<file path="src/rtl/hazard_ctrl.sv">
// Pipeline hazard/stall controller: forwarding selects, load-use/branch stalls, memory-wait FSM with timeout watchdog.
// Latency: forwarding and stall/flush outputs are combinational (0 cycles); MemTimeout and StallCount update on the clock edge.
// Backpressure: a not-ready data memory stalls the whole pipeline until ready, or permanently after TIMEOUT not-ready cycles.
//
// Ports:
//   clk, rst_n                         clock, asynchronous active-low reset
//   RsD, RtD, BranchD                  ID source registers and branch-in-ID flag
//   RsE, RtE, WriteRegE                EX source/destination registers
//   RegWriteE, MemtoRegE               EX writes a register / EX is a load
//   WriteRegM, RegWriteM, MemtoRegM    MEM destination, register write, load flag
//   MemReqM, MemReadyM                 MEM data access request / completion
//   WriteRegW, RegWriteW               WB destination and register write
//   StallF/D/E/M                       hold PC, IF/ID, ID/EX, EX/MEM registers
//   FlushE, FlushW                     clear ID/EX and MEM/WB registers
//   ForwardAE/BE                       EX operand select (00 RF, 01 WB, 10 MEM)
//   ForwardAD/BD                       ID comparator operand from MEM ALU result
//   MemTimeout                         sticky fatal memory timeout
//   StallCount                         saturating count of StallF cycles
module hazard_ctrl #(
    parameter int TIMEOUT = 16,
    parameter int CNT_W   = 32
) (
    input  logic             clk,
    input  logic             rst_n,
    input  logic [4:0]       RsD,
    input  logic [4:0]       RtD,
    input  logic             BranchD,
    input  logic [4:0]       RsE,
    input  logic [4:0]       RtE,
    input  logic [4:0]       WriteRegE,
    input  logic             RegWriteE,
    input  logic             MemtoRegE,
    input  logic [4:0]       WriteRegM,
    input  logic             RegWriteM,
    input  logic             MemtoRegM,
    input  logic             MemReqM,
    input  logic             MemReadyM,
    input  logic [4:0]       WriteRegW,
    input  logic             RegWriteW,
    output logic             StallF,
    output logic             StallD,
    output logic             StallE,
    output logic             StallM,
    output logic             FlushE,
    output logic             FlushW,
    output logic [1:0]       ForwardAE,
    output logic [1:0]       ForwardBE,
    output logic             ForwardAD,
    output logic             ForwardBD,
    output logic             MemTimeout,
    output logic [CNT_W-1:0] StallCount
);

    typedef enum logic [1:0] {
        S_RUN   = 2'd0,
        S_WAIT  = 2'd1,
        S_ERROR = 2'd2
    } state_t;

    // wait_cnt holds the number of not-ready cycles already seen; the first one
    // is spent in RUN, so the limit check in WAIT is against TIMEOUT-1.
    localparam logic [7:0] WAIT_LAST = 8'(TIMEOUT - 1);

    state_t     state;
    state_t     state_nxt;
    logic [7:0] wait_cnt;
    logic [7:0] wait_cnt_nxt;
    logic       mem_stall;
    logic       lw_stall;
    logic       br_stall;

    // Register 0 is hard-wired zero and must never create a dependency.
    function automatic logic reg_hit(input logic [4:0] a, input logic [4:0] b);
        return (a != 5'd0) && (a == b);
    endfunction

    // EX operand forwarding: the younger result in MEM beats WB.
    function automatic logic [1:0] fwd_sel(input logic [4:0] src);
        if (RegWriteM && reg_hit(src, WriteRegM)) begin
            return 2'b10;
        end else if (RegWriteW && reg_hit(src, WriteRegW)) begin
            return 2'b01;
        end else begin
            return 2'b00;
        end
    endfunction

    always_comb begin
        ForwardAE = fwd_sel(RsE);
        ForwardBE = fwd_sel(RtE);
        ForwardAD = RegWriteM && reg_hit(RsD, WriteRegM);
        ForwardBD = RegWriteM && reg_hit(RtD, WriteRegM);
    end

    // A load in EX cannot forward its data in time to an ID consumer.
    assign lw_stall = MemtoRegE && (reg_hit(RtE, RsD) || reg_hit(RtE, RtD));

    // Branches resolve in ID, so an EX ALU result or a MEM load feeding the
    // comparator is not yet available. A MEM ALU result is forwarded instead.
    assign br_stall = BranchD &&
                      ((RegWriteE && (reg_hit(WriteRegE, RsD) || reg_hit(WriteRegE, RtD))) ||
                       (MemtoRegM && (reg_hit(WriteRegM, RsD) || reg_hit(WriteRegM, RtD))));

    always_ff @(posedge clk or negedge rst_n) begin
        if (!rst_n) begin
            state    <= S_RUN;
            wait_cnt <= 8'd0;
        end else begin
            state    <= state_nxt;
            wait_cnt <= wait_cnt_nxt;
        end
    end

    // Memory-wait FSM. mem_stall drops in the ready cycle of WAIT so the
    // access retires on that edge; ERROR holds the pipeline until reset.
    always_comb begin
        state_nxt    = state;
        wait_cnt_nxt = wait_cnt;
        mem_stall    = 1'b0;
        case (state)
            S_RUN: begin
                if (MemReqM && !MemReadyM) begin
                    mem_stall    = 1'b1;
                    state_nxt    = S_WAIT;
                    wait_cnt_nxt = 8'd1;
                end
            end
            S_WAIT: begin
                if (MemReadyM) begin
                    state_nxt    = S_RUN;
                    wait_cnt_nxt = 8'd0;
                end else begin
                    mem_stall = 1'b1;
                    if (wait_cnt == WAIT_LAST) begin
                        state_nxt = S_ERROR;
                    end else begin
                        wait_cnt_nxt = wait_cnt + 8'd1;
                    end
                end
            end
            S_ERROR: begin
                mem_stall = 1'b1;
            end
            default: begin
                state_nxt    = S_RUN;
                wait_cnt_nxt = 8'd0;
            end
        endcase
    end

    // A memory stall freezes every stage and bubbles WB; it takes precedence
    // over the ID hazards, which only bubble EX.
    always_comb begin
        StallF = 1'b0;
        StallD = 1'b0;
        StallE = 1'b0;
        StallM = 1'b0;
        FlushE = 1'b0;
        FlushW = 1'b0;
        if (mem_stall) begin
            StallF = 1'b1;
            StallD = 1'b1;
            StallE = 1'b1;
            StallM = 1'b1;
            FlushW = 1'b1;
        end else if (lw_stall || br_stall) begin
            StallF = 1'b1;
            StallD = 1'b1;
            FlushE = 1'b1;
        end
    end

    assign MemTimeout = (state == S_ERROR);

    always_ff @(posedge clk or negedge rst_n) begin
        if (!rst_n) begin
            StallCount <= '0;
        end else if (StallF && (StallCount != {CNT_W{1'b1}})) begin
            StallCount <= StallCount + CNT_W'(1);
        end
    end

endmodule
</file>
<file path="config.mk">
export PLATFORM = asap7
export DESIGN_NAME = hazard_ctrl
export DESIGN_NICKNAME = d
export VERILOG_FILES = /design/src/rtl/hazard_ctrl.sv
export SDC_FILE = /design/constraint.sdc
export NUM_CORES = 1
export LEC_CHECK = 0
export BUFFER_PORTS_ARGS = -buffer_cell BUFx3_ASAP7_75t_R
export CORE_AREA = 3 3 12.6 12.8
export CORNER = BC
export DETAILED_ROUTE_END_ITERATION = 10
export DIE_AREA = 0 0 15.6 15.8
export HOLD_SLACK_MARGIN = 8.0
export PLACE_DENSITY = 0.88
export REMOVE_ABC_BUFFERS = 1
export SYNTH_ARGS = -nofsm -noshare
export SYNTH_HDL_FRONTEND = slang
export SYNTH_SLANG_ARGS = --single-unit
</file>
<file path="constraint.sdc">
# times in ps, capacitances in fF
create_clock -name clk -period 260 [get_ports clk]
set_clock_uncertainty 20 [all_clocks]
set_input_delay 26 -clock clk [delete_from_list [all_inputs] [get_ports clk]]
set_output_delay 26 -clock clk [all_outputs]
set_load 2 [all_outputs]
</file>
Word level (Yosys, flattened, before mapping)
Index checks and enable logic that the tools add are counted.
{ "totals": {"regBits": 42, "input_bits": 45, "out_inout_bits": 45, "wordCells": 83} }
{ "op_classes": {"addsub": 2, "n_eq_ne": 19, "muxes": 19, "bitwise_logic": 1, "reduce_logical": 39} }
{ "op_table": {"columns": ["op", "count"], "rows": [
  ["$eq 5x5->1", 12],
  ["$add 32x1->32 const B", 1],
  ["$ne 32x32->1 const B", 1],
  ["$reduce_bool 5->1", 6],
  ["$logic_and 1x1->1", 24],
  ["$mux 8", 3],
  ["$pmux 8 s3", 1],
  ["$mux 2", 5],
  ["$add 8x1->8 const B", 1],
  ["$eq 8x4->1 const B", 1],
  ["$mux 1", 8],
  ["$ne 3x3->1 const B", 2],
  ["$pmux 2 s3", 1],
  ["$reduce_and 3->1", 2],
  ["$logic_or 1x1->1", 5],
  ["$pmux 1 s3", 1],
  ["$eq 2x1->1 const B", 1],
  ["$eq 2x2->1 const B", 1],
  ["$logic_not 2->1", 1],
  ["$ne 2x2->1 const B", 1],
  ["$logic_not 1->1", 1],
  ["$not 1->1", 1]
]} }

Logic depth before layout (Yosys ltp)
Gate-level depths: netlist (run 1).
{ "depth": {"ltp_word": 10, "depth_mapped": 9, "depth_no_buf": 6} }

Worst setup path after synthesis (run 1)
Ideal clock, no wire load.
{ "synth_timing": {"path_type": "reg2reg", "from": "register StallCount[13]", "to": "register StallCount[28]", "setup_time_ps": 14.7, "arrival_ps": 210.2, "required_ps": 225.3, "path_slack_ps": 15.2, "stages_incl_launch_ff": 7, "n_path_buf": 0, "synth_period_minus_slack_ps": 244.8, "cell_sequence": "DFFASRHQNx1 > OR5x1 > OR4x1 > OR4x2 > AND3x2 > AOI22x1 > OA21x2"} }
{ "synth_via": {"elab_chain_len": 2, "elab_cells_between_ends": 3, "classes_between": "add/sub: 1; eq/ne: 1; reduce/logical: 1"} }
{ "synth_lines": {"columns": ["element", "line", "text"], "rows": [
  ["from (decl)", "51", "output logic [CNT_W-1:0] StallCount"],
  ["from (signal assigned)", "179", "StallCount <= StallCount + CNT_W'(1);"],
  ["branches (longest 2 deep; another with $add 32x1->32)", null, null]
]} }
Parallel ways; which one is timed is not known.
A chain may end at the register's enable or synchronous reset.

Final worst setup path (run 1)
{ "layout_timing": {"from": "register StallCount[16]", "to": "register StallCount[28]"} }
Same word-level chain as after synthesis.

==> run summary, run 1 <==
Hold timing on the final database bottoms out at a slack of 6.28 ps. TritonCTS built the clock tree. The flow ran to the end, and the final reports show no timing, DRC or antenna violations.

Routability-driven placement finished with a final weighted congestion of 0.558. The tree is rooted in a BUFx2_ASAP7_75t_R. CTS saw 42 sinks. On the critical path, the stage with the largest delay is an instance of OR4x2_ASAP7_75t_R. Across the run, the number of max-cap violations was 0. A synthesized cell averages 0.151 µm². The start-to-end type of the worst setup path is reg2reg.

The worst register-to-register path ends at StallCount[28]. For the count of boundary I/O pins, the log shows 90. The detail route stage leaves a number of antenna-violating nets equal to 0. The number of endpoints failing setup at the final stage came out at 0. The share of synthesized area occupied by flip-flops and latches came out at 0.343. The remaining max-slew budget at the tightest pin is 0.561, and the DRC violations left is 0. The run gives 0 as the total congestion overflow after global routing. The pin count of the biggest net entering global routing was 43.

Tracing the worst setup path back leads to its startpoint at StallCount[16]. The cell area power density was 16200 nW/µm²; the quantity of I/O buffers inserted on ports was 89. The run gives 246 µm² as the floorplan die area. The tools report the number of levels the H-tree was split into as 2. In this run the worst path has a maximum fanout of 14. The type of element launching the critical path was a flop. The transition time at the pin with the least slew margin is 140 ps. The number of DRC markers in iteration 0 was 64.

The cell taking the most area after synthesis is DFFASRHQNx1_ASAP7_75t_R. For this run, the post-layout net count is 522. Walking the worst path, the cells encountered are OR5x1, OR4x1, OR4x2, AND3x2, AOI22x1, OA21x2. The type of destination of the critical path is a flop. Relative to the synthesized area, the layout overhead comes to 32.8%.

The largest single stage delay on the critical path is 50 ps. After detailed routing, the average wire length per cell comes to 2.11 µm. After routing the design area is 61.6 µm².

The final critical delay including setup and external delays came out at 258 ps. Detailed routing placed a total of 220 µm of wire on M4. The setup slack after placement was 11.8 ps. The required time of the critical path is 267 ps, and the length of routed M3 wiring is 537 µm. By area the synthesized netlist is led by DFFASRHQNx1_ASAP7_75t_R 34%, XNOR2x2_ASAP7_75t_R 18%, XNOR2x1_ASAP7_75t_R 11%.

The tools report the number of max-slew violations in the final report as 0. In this run the critical register-to-register path is launched from StallCount[16]. The fraction of the cycle the final worst path needs was 0.994; the yosys synthesis warning count was 1. Setup repair after global routing could not meet its margin everywhere. Number of global-route vias before repair: 3435. In this run the vertical extent of the chip is 15.8 µm. The core occupancy in the finished layout is 0.682. The worst path meets setup with 1.64 ps of slack. Counting the fill cells in the layout gives 407.

The initial standard-cell utilization of the core was 0.513; the sum of routed wire segments on M2 was 329 µm. The maximum number of buffers from clock root to sink was 2. The register-to-register setup slack was 2 ps. The repair_antennas step left the layout with diodes totalling 0.

The share of final-layout standard cells stronger than drive strength 1 works out to 0.510. The first global-routing pass estimated 1.81 mm of wire. The share of the synthesized area in the top cell type is 0.343, and the netlist area before placement is 46.4 µm². The total wire length after detailed routing is 1.16 mm.

The first detailed-routing pass took 3 iterations. Clock-pin slew was measured on the worst setup and hold paths at 28 ps. Clock tree synthesis inserted a total of 5 buffers. For this run, the number of standard cells in the final layout without fillers is 548. The tools report the highest achievable clock rate as 3870 MHz. Detailed placement ended at an HPWL of 955 µm. The netlist uses 33 different library cells. Final number of hold-violating endpoints: 0. Worst min-delay path category: in2async. The die width was 15.6 µm; the total global routing track utilization was 0.0567.

The critical path data arrival time came out at 265 ps. The area of placed instances is 59.2 µm², and the total via count after detailed routing is 3461. The number of placed instances, taps included, is 526. The number of storage elements in the synthesis netlist was 42. The clock reaches the later pin of the worst-skew pair after 41 ps. The worst-case IR drop observed on VDD is 5250 µV. The floorplan has 35 rows. The leakage power was 39.6 nW. The count of mapped cells out of synthesis is 308, and the number of vias per cell is 6.32.

The floorplan step defined a core boundary enclosing 90.3 µm². Measured in cells, the most critical reg-to-reg path has a length of 6.
==> placed cells by master, fill, tap and decap left out, types with 7 or more instances in the layout <==
cell type                instances
OR5x1_ASAP7_75t_R               12
AND3x2_ASAP7_75t_R              12
TIEHIx1_ASAP7_75t_R             42
BUFx3_ASAP7_75t_R              120
BUFx2_ASAP7_75t_R               12
OR3x1_ASAP7_75t_R                7
INVx1_ASAP7_75t_R               46
XNOR2x1_ASAP7_75t_R             29
AND5x1_ASAP7_75t_R               8
DFFASRHQNx1_ASAP7_75t_R         42
AND4x2_ASAP7_75t_R              11
XNOR2x2_ASAP7_75t_R             52
AND3x1_ASAP7_75t_R              16
AND4x1_ASAP7_75t_R               9
==> logic make-up after synthesis <==
logic type / Yosys count / share of synthesized area
AOI/OAI and AO/OA: 15 / 0.0368
xor gates and xnor gates: 84 / 0.300
buffers and inverters: 57 / 0.0720
DFF: 42 / 0.343
other: 1 / 0.000943
and+or+nand+nor: 109 / 0.247
==> metal layers <==
metal,vias up,global-route usage,share of wire
M3,265,0.114,0.46
M6,0,0,0
M4,45,0.0456,0.19
M2,1855,0.0988,0.28
M5,0,0.0208,0.057
M7,-,0,0
M1,1296,-,-
==> layout make-up <==
class                           count  area (µm²)  area share
Inverter                           47        2.07      0.0336
Multi-Input combinational cell    208        27.2       0.442
Timing Repair Buffer              131        11.6       0.189
Tap cell                           70        2.04      0.0331
Sequential cell                    42        15.9       0.259
Clock buffer                        8       0.846      0.0137
Tie cell                           42        1.84      0.0298
==> worst max-delay path, delay by kind of cell (launching register included) <==
family             cells  cell delay [ps]
AOI/OAI and AO/OA      2               28
DFF                    1               46
and+or+nand+nor        4              150
==> metrics by stage <==
step | power [mW] | setup TNS, ps
after floorplan | 0.614 | -1023
after detailed placement | 0.845 | 0
after global routing | 1.03 | -9.05
after CTS | 1.00 | 0
after global placement | 0.836 | 0
final | 0.999 | 0
==> how the worst max path moves through the flow <==
stage | to | slack, ps
2_1_floorplan | StallCount[14] | -40
3_3_place_gp | StallCount[27] | 14
3_5_place_dp | StallCount[10] | 12
4_1_cts | StallD | 1
5_1_grt | StallD | -3
6_report | StallCount[28] | 2
==> Yosys cell counts <==
cell type                number
OR5x1_ASAP7_75t_R            12
AO32x1_ASAP7_75t_R            1
INVx1_ASAP7_75t_R            47
NOR3x1_ASAP7_75t_R            2
OR4x2_ASAP7_75t_R             3
OR3x1_ASAP7_75t_R             7
AND4x1_ASAP7_75t_R            9
OR2x2_ASAP7_75t_R             3
AND5x1_ASAP7_75t_R            8
OA211x2_ASAP7_75t_R           2
BUFx12f_ASAP7_75t_R           1
NAND2x1_ASAP7_75t_R           1
AND4x2_ASAP7_75t_R           11
DFFASRHQNx1_ASAP7_75t_R      42
AND3x1_ASAP7_75t_R           16
AND2x2_ASAP7_75t_R            6
OR4x1_ASAP7_75t_R             5
NAND3x1_ASAP7_75t_R           1
OAI21x1_ASAP7_75t_R           1
OA21x2_ASAP7_75t_R            4
TIEHIx1_ASAP7_75t_R           1
XNOR2x1_ASAP7_75t_R          29
AO21x1_ASAP7_75t_R            4
BUFx2_ASAP7_75t_R             4
XNOR2x2_ASAP7_75t_R          52
AOI21x1_ASAP7_75t_R           1
BUFx6f_ASAP7_75t_R            5
AND2x4_ASAP7_75t_R            6
NOR2x1_ASAP7_75t_R            7
OA31x2_ASAP7_75t_R            1
XOR2x2_ASAP7_75t_R            3
AND3x2_ASAP7_75t_R           12
AOI22x1_ASAP7_75t_R           1
==> what timing repair did <==
item	4_1_cts	5_1_grt
cloned	1	0
gates resized for setup	3	6
pin swaps	1	4
setup endpoints to repair	2	3
setup buffers	5	2
hold buffers	6	0
endpoints found under the hold margin	46	0
==> where the power goes <==
part | switching, mW | internal, mW
clock | 0.0785 | 0.0742
combinational | 0.230 | 0.289
sequential | 0.0392 | 0.288
==> registers in the layout (all words and copies together), names as in the netlist <==
signal	flops
state	2
StallCount	32
wait_cnt	8
Note: power is estimated with default switching activity, not from simulation.
==> inputs of run 2 (changes only) <==
CELL_PAD_IN_SITES_DETAIL_PLACEMENT = 1   (was default)
CELL_PAD_IN_SITES_GLOBAL_PLACEMENT = 2   (was default)
CORE_AREA = 3 3 14.5 14.7   (was 3 3 12.6 12.8)
DIE_AREA = 0 0 17.5 17.7   (was 0 0 15.6 15.8)
PLACE_DENSITY = 0.92   (was 0.88)
==> run 2 against run 1 <==
Worst setup slack improved by 3.1 ps. Non-clock buffer count fell by 1. Via count fell by 2.2%. First-iteration DRC count rose by 6.3%. Count of clock-buffer cells in the layout fell by 1. Maximum frequency rose by 1.2%. Routed wire length rose by 6.0%. Combinational power fell by 1%. Sequential share of layout area fell by 0.067 points. Sequential power barely moved. Global-route usage fell by 0.89 points. Total power rose by 2.5%. Critical path type unchanged. Critical endpoint is now StallCount[21].
==> run summary, run 2 (synthesized netlist as in run 1, its figures left out) <==
The run finished with clean final reports. Cell area power density: 16600 nW/µm² (+2.3%). For the maximum number of buffers from clock root to sink, the log shows 2 (unchanged).

The fraction of the cycle the final worst path needs is 0.982 (-0.0121), and the wire length of the first global-routing pass is 1.89 mm (+4.7%). For the total via count after detailed routing, the log shows 3386 (-2.2%). The detailed-route wire length per cell works out to 2.18 µm (+3.5%). Cell with the largest stage delay on the worst path: DFFASRHQNx1_ASAP7_75t_R. Setup repair after global routing could not meet its margin everywhere. For the diode insertion count for antenna repair, the log shows 0 (unchanged). The flip-flop count of the largest register, all copies and words added came out at 32 (unchanged). The register-to-register setup slack was 5 ps (+3 ps). The run gives 0 (unchanged) as the number of endpoints failing setup at the final stage. The number of max-slew violations in the final report is 0 (unchanged), and the HPWL after detailed placement is 1.03 mm (+8.2%). The tools report the DRC violations left as 0 (unchanged). The final number of hold-violating endpoints was 0 (unchanged); the cell depth of the worst min-delay path was 5. The die width was 17.5 µm (+12%).

In this run the clock root is driven by a BUFx4_ASAP7_75t_R. The final critical delay including setup and external delays came out at 255 ps (-3.15 ps). The worst min-delay path category was in2reg. The tools report the type of element launching the critical path as a flop. For the total wire length after detailed routing, the log shows 1.22 mm (+6.0%). Counting flops per register, the top entry is StallCount. The area of placed instances was 59.7 µm² (+0.89%); the sum of routed wire segments on M2 was 384 µm (+17%). Placeable core region: 130 µm² (+44%). For the remaining max-slew budget at the tightest pin, the log shows 0.532 (-0.0297).

For the final instance area, the log shows 61.7 µm² (+0.26%). In the layout the commonest cells are 121 x BUFx3_ASAP7_75t_R, 52 x XNOR2x2_ASAP7_75t_R, 46 x INVx1_ASAP7_75t_R. The number of nets in the layout was 521 (-0.19%). The die boundary height is 17.7 µm (+12%).

The wire length on M4 was 220 µm (unchanged); the transition time at the pin with the least slew margin was 150 ps (+9.50 ps). The area growth from synthesis to layout came out at 33.1%. The critical path data arrival time came out at 265 ps (about the same). The run gives 90 (unchanged) as the count of boundary I/O pins. The total global routing track utilization was 0.0478 (-0.00892); the detailed-router iteration count before antenna repair was 3 (unchanged).

The most common library cell in the layout ignoring fill and taps was BUFx3_ASAP7_75t_R. The total congestion overflow after global routing was 0 (unchanged). For the combined area of the multi-input logic cells, the log shows 27.2 µm² (-0.16%). The leakage power came out at 39.5 nW (-0.23%). The largest registers in the layout are StallCount (32), wait_cnt (8), state (2). Tracing the worst setup path back leads to its startpoint at StallCount[4].

The filler cell count in the final layout was 850 (+110%); the placement row count was 42 (+20%). For the highest achievable clock rate, the log shows 3920 MHz (+1.2%). Walking the worst path, the cells encountered are OR5x1, OR4x2, BUFx3, NOR2x1, AND4x2, AND3x2, XNOR2x1. For the number of levels the H-tree was split into, the log shows 2 (unchanged). For the last weighted congestion value of the routability-driven placer, the log shows 0.555 (-0.54%). The tools report the endpoint of the worst register-to-register path as StallCount[21]. The later-pin clock latency in the skew report was 43 ps (+3 ps); the number of DRC markers in iteration 0 was 68 (+6.3%). The largest vdd supply drop is 3270 µV (-38%). The tools report the number of buffers created by CTS as 5 (unchanged). The worst register-to-register path begins at StallCount[4]. The depth of the most critical reg-to-reg path was 7 (+1); the quantity of I/O buffers inserted on ports was 89 (unchanged). The run gives 43 (unchanged) as the pin count of the biggest net entering global routing. The tools report the required time of the critical path as 270 ps (+3 ps).

The start-to-end type of the worst setup path is reg2reg. The maximum fanout encountered on the critical timing path was 5 (-9). The floorplan die area is 310 µm² (+26%).

TritonCTS built the clock tree. The residual antenna-violating net count after detailed routing came out at 0 (unchanged). The startpoint identified for the worst hold timing path is MemReqM.

The type of destination of the critical path is a flop. The initial standard-cell utilization of the core was 0.357 (-0.156). The length of routed M3 wiring was 560 µm (+4.3%); the sequential cell area in the final layout was 15.9 µm² (unchanged).

The aggregate negative setup slack was 0 ps (unchanged); the share of final-layout standard cells stronger than drive strength 1 was 0.509 (-0.00103). The number of global-route vias before repair is 3478 (+1.3%), and the sink count of the clock tree is 42 (unchanged). Core occupancy in the finished layout: 0.476 (-0.206).

The worst hold path terminates at wait_cnt[0]. The tools report the max-cap violation count as 0 (unchanged). The number of vias per cell works out to 6.04 (-4.4%). The delay of the slowest cell on the worst path was 45 ps (-5 ps); the clock transition at the registers of the reported paths was 19 ps (-9 ps).
-- run 2: changes by cell type in the layout (fill, tap and decap cells not counted) --
cell / before / now
INVx3_ASAP7_75t_R: 0 / 1
BUFx12_ASAP7_75t_R: 1 / 2
NOR2x2_ASAP7_75t_R: 1 / 0
BUFx8_ASAP7_75t_R: 1 / 0
BUFx4_ASAP7_75t_R: 1 / 5
OR4x2_ASAP7_75t_R: 3 / 4
BUFx4f_ASAP7_75t_R: 1 / 0
BUFx6f_ASAP7_75t_R: 2 / 0
BUFx2_ASAP7_75t_R: 12 / 9
BUFx10_ASAP7_75t_R: 1 / 0
NOR2x1_ASAP7_75t_R: 6 / 7
BUFx3_ASAP7_75t_R: 120 / 121
OR4x1_ASAP7_75t_R: 5 / 4
-- run 2: what timing repair did --
| item | CTS | global route |
|---|---|---|
| setup buffers | 3 | 0 |
| gates cloned | 0 | 0 |
| pin swaps | 0 | 1 |
| gates resized for setup | 3 | 3 |
| endpoints found under the hold margin | 46 | 2 |
| hold buffers | 8 | 1 |
| endpoints found under the setup margin | 2 | 4 |
-- run 2: metal layers --
metal,track usage,part of all wire,up-vias
M1,-,-,1296
M2,0.0860,0.31,1852
M3,0.0915,0.46,190
M4,0.0426,0.18,46
M5,0.0154,0.047,2
M6,0,0,0
M7,0,0,-
-- run 2: layout make-up --
cell class	count	area share
well taps	84	0.0397
inverters	47	0.0335
multi-input cells	208	0.440
clock buffers	7	0.0158
flip-flops and latches	42	0.258
tie cells	42	0.0298
clock inverters	1	0.00118
repair buffers	130	0.182
-- run 2: metrics by stage --
stage          hold WS (ps)  cells  setup slack, ps  power (mW)
2_1_floorplan         -10.9    339            -40.1       0.614
3_3_place_gp           21.4    542             11.6       0.843
3_5_place_dp           22.3    542             8.79       0.849
4_1_cts                10.4    561            0.618        1.04
5_1_grt                11.5    561            -2.49        1.07
6_report               12.1    561             4.78        1.02
-- run 2: worst max path at each step --
stage	to	slack [ps]	cells past startpoint
after floorplan	StallCount[14]	-40	6
after global routing	StallCount[27]	-2	7
after detailed placement	StallCount[21]	9	7
final	StallCount[21]	5	7
after global placement	StallCount[21]	12	7
after CTS	StallD	0.6	6
-- run 2: critical path, delay by kind of cell (launching register included) --
kind                      cells  cell delay, ps
and+or+nand+nor               5             141
buffers and inverters         1              17
xor gates and xnor gates      1              16
DFF                           1              45
-- run 2: where the power goes --
| part | switching [mW] | internal (mW) |
|---|---|---|
| Combinational | 0.230 | 0.283 |
| Clock | 0.0843 | 0.0999 |
| Sequential | 0.0384 | 0.288 |
| Total | 0.352 | 0.672 |
